$ cat config.mk
export PLATFORM = asap7
export DESIGN_NAME = button_hex_counter
export DESIGN_NICKNAME = d
export VERILOG_FILES = /design/src/rtl/button_hex_counter.sv
export SDC_FILE = /design/constraint.sdc
export NUM_CORES = 1
export LEC_CHECK = 0
export BUFFER_PORTS_ARGS = -buffer_cell BUFx2_ASAP7_75t_R
export CORE_MARGIN = 1
export CORE_UTILIZATION = 50
export CORNER = WC
export CTS_BUF_LIST = BUFx16f_ASAP7_75t_R
export CTS_CLUSTER_SIZE = 28
export DETAILED_ROUTE_END_ITERATION = 8
export PLACE_DENSITY = 0.81
export REMOVE_ABC_BUFFERS = 1
export SLEW_MARGIN = 10
export SYNTH_ARGS = -nofsm -noshare
export SYNTH_HDL_FRONTEND = slang
export SYNTH_SLANG_ARGS = --single-unit
$ cat constraint.sdc
# times in ps, capacitances in fF
create_clock -name clk -period 649 [get_ports clk]
set_clock_uncertainty 5 [all_clocks]
set_input_delay 64.9 -clock clk [delete_from_list [all_inputs] [get_ports clk]]
set_output_delay 64.9 -clock clk [all_outputs]
set_load 10 [all_outputs]
$ cat src/rtl/button_hex_counter.sv
// -----------------------------------------------------------------------------
// button_hex_counter
//
// Pushbutton-driven single-digit hex display. Three raw buttons (up, down,
// clear) are brought into the clk domain with a two-flop synchroniser,
// debounced (both edges) and turned into one-cycle press pulses. The pulses
// step a 4-bit wrap-around counter whose value is decoded to an active-low
// seven-segment pattern on the rightmost digit.
//
// Parameters:
//   DEBOUNCE_CYCLES  consecutive cycles a synchronised level must differ from
//                    the debounced state before that state flips
//   DB_W             width of each debounce counter (2**DB_W > DEBOUNCE_CYCLES)
//
// Ports:
//   clk       in   system clock, rising edge
//   rst_n     in   asynchronous active-low reset
//   btn_up    in   raw up button, active-high, asynchronous to clk
//   btn_down  in   raw down button, active-high, asynchronous to clk
//   btn_clr   in   raw clear button, active-high, asynchronous to clk
//   q         out  current counter value
//   position  out  digit enables, active-low, rightmost digit only (4'b1110)
//   pattern   out  segments {a,b,c,d,e,f,g,dp}, active-low, dp always off
// -----------------------------------------------------------------------------
module button_hex_counter #(
   parameter int DEBOUNCE_CYCLES = 1000000,
   parameter int DB_W            = 20
) (
   input  logic       clk,
   input  logic       rst_n,
   input  logic       btn_up,
   input  logic       btn_down,
   input  logic       btn_clr,
   output logic [3:0] q,
   output logic [3:0] position,
   output logic [7:0] pattern
);

   localparam int              NUM_BTN  = 3;
   // The flip happens on the edge where the count would reach
   // DEBOUNCE_CYCLES, i.e. when it currently holds DEBOUNCE_CYCLES-1.
   localparam logic [DB_W-1:0] CNT_LAST = DB_W'(DEBOUNCE_CYCLES - 1);
   localparam logic [DB_W-1:0] CNT_ONE  = DB_W'(1);

   // Bit order: 0 = up, 1 = down, 2 = clear.
   logic [NUM_BTN-1:0] raw;
   logic [NUM_BTN-1:0] press;

   assign raw = {btn_clr, btn_down, btn_up};

   // ------------------------------------------------------------------
   // Per-button synchroniser, debounce and rising-edge pulse.
   // ------------------------------------------------------------------
   genvar gi;
   generate
      for (gi = 0; gi < NUM_BTN; gi++) begin : g_btn
         logic            meta;
         logic            sync;
         logic            stable;
         logic            stable_d;
         logic [DB_W-1:0] cnt;

         always_ff @(posedge clk or negedge rst_n) begin
            if (!rst_n) begin
               meta     <= 1'b0;
               sync     <= 1'b0;
               stable   <= 1'b0;
               stable_d <= 1'b0;
               cnt      <= '0;
            end else begin
               meta     <= raw[gi];
               sync     <= meta;
               stable_d <= stable;
               // Any cycle agreeing with the debounced state restarts the
               // count, so a bounce must settle for the full window.
               if (sync == stable) begin
                  cnt <= '0;
               end else if (cnt == CNT_LAST) begin
                  stable <= sync;
                  cnt    <= '0;
               end else begin
                  cnt <= cnt + CNT_ONE;
               end
            end
         end

         // High for exactly one cycle per debounced press; release is silent.
         assign press[gi] = stable & ~stable_d;
      end
   endgenerate

   // ------------------------------------------------------------------
   // Counter: clear wins, then up+down cancel, then single step.
   // ------------------------------------------------------------------
   logic [3:0] q_next;

   always_comb begin
      q_next = q;
      if (press[2]) begin
         q_next = 4'h0;
      end else if (press[0] && press[1]) begin
         q_next = q;
      end else if (press[0]) begin
         q_next = q + 4'h1;
      end else if (press[1]) begin
         q_next = q - 4'h1;
      end
   end

   always_ff @(posedge clk or negedge rst_n) begin
      if (!rst_n) begin
         q <= 4'h0;
      end else begin
         q <= q_next;
      end
   end

   // ------------------------------------------------------------------
   // Seven-segment decode, registered one cycle behind q.
   // ------------------------------------------------------------------
   logic [7:0] pattern_next;

   always_comb begin
      pattern_next = 8'h03;
      case (q)
         4'h0: pattern_next = 8'h03;
         4'h1: pattern_next = 8'h9F;
         4'h2: pattern_next = 8'h25;
         4'h3: pattern_next = 8'h0D;
         4'h4: pattern_next = 8'h99;
         4'h5: pattern_next = 8'h49;
         4'h6: pattern_next = 8'h41;
         4'h7: pattern_next = 8'h1F;
         4'h8: pattern_next = 8'h01;
         4'h9: pattern_next = 8'h09;
         4'hA: pattern_next = 8'h11;
         4'hB: pattern_next = 8'hC1;
         4'hC: pattern_next = 8'h63;
         4'hD: pattern_next = 8'h85;
         4'hE: pattern_next = 8'h61;
         4'hF: pattern_next = 8'h71;
         default: pattern_next = 8'h03;
      endcase
   end

   always_ff @(posedge clk or negedge rst_n) begin
      if (!rst_n) begin
         pattern <= 8'h03;
      end else begin
         pattern <= pattern_next;
      end
   end

   // Only the rightmost digit is used; independent of reset.
   assign position = 4'b1110;

endmodule

* Word level (Yosys, flattened, before mapping)
Memories as Yosys holds them, arrays and structs flattened. A register that Yosys moved wholly into a read port is not among the register bits. Cells that the tools add are included.
Storage, ports and cells: bits in registers 84, bits in read-only memories 112, input port bits 5, output and inout bits 16, word-level logic and storage cells 56, memories kept 1
Memory list:
- (no name shown) | depth 16, width 7, rd ports 1, clocked after memory_dff 1, write ports 0, RTL line 125 | case (q)
Operators by class: add/sub/neg operators 5, equality and inequality tests 7, muxes and demuxes 10, bitwise logic cells 9, reductions and logical operators 7
Operators with widths (count):
- 20-bit two-way mux | 6
- 20-bit by 1-bit adder with 20-bit output (second input constant) | 3
- 20-bit == test (second input constant) | 3
- 4-bit two-way mux | 4
- 2-bit AND reduction | 4
- 1-bit NOT | 6
- 4-bit by 1-bit adder with 4-bit output (second input constant) | 1
- 4-bit by 1-bit subtractor with 4-bit output (second input constant) | 1
- 1-bit bitwise AND | 3
- 1-bit == test | 3
- 3-bit nonzero test | 1
- 2-bit != test (second input constant) | 1
- 1-bit logical AND | 1
- 1-bit zero test | 1

* Logic depth before layout (Yosys ltp)
depth in word-level cells 6, gate-level depth with buffers 8, mapped depth without buffers 8

* Worst setup path after synthesis
Ideal clock, no wire load.
kind register to register, start register g_btn[0].cnt[0], end register g_btn[0].cnt[17], library setup time 33.5 ps, data arrival time 474.9 ps, data required time 610.5 ps, path slack 135.6 ps, stages on the path, launching flop included 8, buffers on the path 2, path through DFFASRHQNx1 > OR5x1 > BUFx3 > OR4x1 > BUFx3 > OR4x1 > XOR2x2 > AND2x4
On the way: word-level cells in the longest chain between the ends 3
Ends and longest elaborated chain:
- start: declaration | RTL line 61 | logic [DB_W-1:0] cnt;
- start signal: assignment | RTL line 82 | cnt <= cnt + CNT_ONE;
- 20-bit by 1-bit adder with 20-bit output or 20-bit == test (tied branches) | RTL line 82, 78
- 20-bit two-way mux (*) | RTL line 78 | end else if (cnt == CNT_LAST) begin
- 20-bit two-way mux (*) | RTL line 76 | if (sync == stable) begin
Mark *: on every way between the ends. The rest lies on a longest branch, timed or not. A chain may end at the register's enable or synchronous reset.

* Final worst setup path
Ends and elaborated chain as after synthesis.

==> results.tsv <==
stage	metric	value	unit
synthesis	ys async rst share	100.0	%
power_and_ir_drop	switching power	0.05967	mW
synthesis	mapped cell area	59.14	µm²
synthesis	complex-gate fraction of the synthesized area	6.953	%
synthesis	YS warnings	2	
status	outcome	finished clean	
critical_path	Crit path largest cell delay	114	ps
die	die area	165.8	µm²
critical_path	WP data arrival	567	ps
critical_path	worst path bufs/invs	0	
cells_and_area	area delta synth->final	15.98	%
route	Vias	3604	
power_and_ir_drop	ratio of total power to cell area	3086	nW/µm²
clock_tree	number of CTS-inserted buffers	9	
cells_and_area	ant diodes	0	
synthesis	register bit total from synthesis	83	
power_and_ir_drop	Pint	0.1513	mW
sta	final worst-path cycle share	83.10	%
clock_tree	CTS tree	built	
synthesis	top-area cell type share of the netlist area	53.21	%
power_and_ir_drop	maximum vdd drop	0.002396	V
clock_tree	cts repair resizes	0	
global_routing	largest net degree at the start of global routing	51	
power_and_ir_drop	Leak	690.5	nW
clock_tree	Worst-Skew Late Latency	66	ps
route	Starting DRT DRC Count	128	
flow_run	max cap viols	0	
clock_tree	total number of H-tree levels	3	
synthesis	Post-Synthesis Cells	388	
sta	Final Hold Fails	0	
synthesis	Synth area leader	DFFASRHQNx1	
critical_path	CP max stage cell	DFFASRHQNx1	
critical_path	Crit Path Max Fanout	9	
critical_path	cell count of the worst reg-to-reg path	5	
synthesis	Mean Syn Cell Area	0.1524	µm²
sta	Final setup viols	0	
route	# DRC	0	
synthesis	Simple-Gate Fraction of Synth Area	29.41	%
route	First-pass DRT Iterations	4	
cells_and_area	Final #Nets	491	
sta	Final TNS setup	0	ps
placed_design	DP Area	64.94	µm²
sta	slew of the pin with the lowest slew margin	238.0	ps
synthesis	most frequent cells after synthesis	83 x DFFASRHQNx1, 53 x AND3x1, 43 x NAND2x1	
clock_tree	Hold-fix buffers, CTS	3	
synthesis	Netlist cell types	33	
power_and_ir_drop	Tot Pwr	0.2116	mW
power_and_ir_drop	switch share	28.20	%
route	wire per inst	1.555	µm
placed_design	I/O Buffers	15	
critical_path	Required @ worst endpoint	677	ps
clock_tree	CTS max path bufs	2	
synthesis	top cells by area, synth	DFFASRHQNx1 53%, AND3x1 7.8%, NAND2x1 6.4%	
die	Die Wd	12.88	µm
clock_tree	Root Buffer	BUFx16f	
sta	Tmin final	539.3	ps
critical_path	crit-path cells	OR5x1 -> OR4x1 -> OR4x1 -> XOR2x2 -> AND2x4	
global_routing	vias in the first global route	3484	
synthesis	Seq/Total Area, Yosys	53.21	%
cells_and_area	layout cell share with drive strength beyond 1	20.00	%
sta	RSZ-0062 raised after global routing	no	
hold_path	Min-Delay Path Class	input pin to register	
placed_design	GPL Wtd Cong	0.5671	
sta	fin. max-slew vios	0	
critical_path	most frequent CP cell	OR4x1	
die	placement row count	39	
route	Post-DRT Antenna Nets	0	
global_routing	first-pass GRT wire length	1531	µm
critical_path	CP startpoint kind	register	
die	die height	12.88	µm
route	routed wire length	883	µm
die	core area	113.7	µm²
synthesis	ys flop type	DFFASRHQNx1	
clock_tree	clock sinks	83	
power_and_ir_drop	sequential power share	34.1	%
synthesis	main combinational cell family by area after synthesis	simple AND/OR/NAND/NOR gates	
synthesis	Adder-Cell Fraction of Synth Area	0.5671	%
clock_tree	Post-CTS Repair Setup Buffers	0	
global_routing	GRT overflow	0	
critical_path	critical path's top delay family	simple AND/OR/NAND/NOR gates	
global_routing	global-route usage over all layers	6.916	%
power_and_ir_drop	Comb power frac	5.7	%
route	Vias/cell	6.345	
die	boundary pin count	21	
clock_tree	clock-pin transition on the worst setup and hold timing paths	16	ps
critical_path	endpoint class of the critical path	register	
power_and_ir_drop	Clk pwr share	60.2	%
critical_path	Levels on crit path	5	
critical_path	critical path type	register to register	
synthesis	most common cell in the synthesized netlist	DFFASRHQNx1	
placed_design	detailed placer's ending HPWL	619.9	µm
hold_path	Hold Path Depth	2	
cells_and_area	post-route cell area	68.58	µm²
die	Initial Util	52.00	%
synthesis	XOR/XNOR Fraction of Synth Area	4.635	%
sta	Worst slew margin	25.64	%
sta	FMAX	1854	MHz
[metrics by stage]
step	setup WS, ps	util [%]	hold WS, ps	std cells
CTS	110.6	60.31	20.44	568
detailed placement	115.7	57.10	63.46	549
global route	96.21	60.31	20.67	568
finish	109.7	60.31	22.19	568
global placement	123.7	57.10	62.58	549
floorplan	122.5	-	17.06	455
[worst register-to-register path: stages, from the launching register on]
cell         delay (ps)
DFFASRHQNx1         114
OR5x1               114
OR4x1               104
OR4x1                85
XOR2x2               59
AND2x4               26
[power groups by stage]
stage / clock network, mW / logic, mW / registers, mW
6_report: 0.127 / 0.0122 / 0.0721
5_1_grt: 0.133 / 0.0130 / 0.0722
4_1_cts: 0.128 / 0.0121 / 0.0721
3_5_place_dp: 0 / 0.0118 / 0.0734
3_3_place_gp: 0 / 0.0117 / 0.0733
2_1_floorplan: 0 / 0.00861 / 0.0732
[path summary, 6_finish.rpt]
| path | slack, ps | from | end |
|---|---|---|---|
| max | 110 | g_btn[0].cnt[0]$_DFF_PN0_ | g_btn[0].cnt[17]$_DFF_PN0_ |
| min | 22 | btn_up | g_btn[0].meta$_DFF_PN0_ |
| max reg2reg | 110 | g_btn[0].cnt[0]$_DFF_PN0_ | g_btn[0].cnt[17]$_DFF_PN0_ |
| min reg2reg | 63 | g_btn[2].meta$_DFF_PN0_ | g_btn[2].sync$_DFF_PN0_ |
| max in group asynchronous | 421 | rst_n | q[0]$_DFFE_PN0P_ |
| min in group asynchronous | 32 | rst_n | pattern[6]$_DFF_PN0_ |
[cell families (layout without fill, tap and decap cells)]
kind of cell	Yosys count	in the layout
compound gates	38	38
simple gates	191	191
other cells	2	88
xor+xnor	17	17
flops	83	83
fa+ha+maj	2	2
buf+inv	55	71
[state kept, by name, indices dropped and copies added (netlist names)]
signal          count
g_btn.cnt          60
g_btn.meta          3
g_btn.stable        3
g_btn.stable_d      3
g_btn.sync          3
pattern             7
q                   4
[placed cells by master, fill, tap and decap left out, types with 2 or more instances in the layout]
master,count
TIEHIx1,87
BUFx16f,9
XOR2x2,12
OR5x1,4
INVx2,2
DFFASRHQNx1,83
BUFx2,17
NOR2x1,6
OR3x1,26
AND2x2,17
OAI21x1,10
AO22x1,2
OA211x2,5
AND4x1,5
BUFx3,2
OR4x1,17
OR2x2,15
OA21x2,6
AO21x1,10
XNOR2x2,4
AND3x1,53
INVx3,3
AO32x1,3
NAND2x1,43
INVx1,36
[layer usage]
layer  GRT usage (%)  routed length, µm  up-vias
M4             1.667                 55       23
M1                 -                  -     1407
M7                 0                  0        -
M6                 0                  0        0
M2             15.35                329     2034
M3             14.50                477      140
M5             2.370                 21        0
[layout make-up]
type,count,area [µm²]
Clock buffer,9,2.887
Clock inverter,7,0.5395
Fill cell,597,45.14
Inverter,36,1.575
Multi-Input combinational cell,248,24.58
Sequential cell,83,31.46
Tap cell,78,2.274
Tie cell,88,3.849
Timing Repair Buffer,19,1.414
No activity file was read; power rests on OpenSTA's default activity.
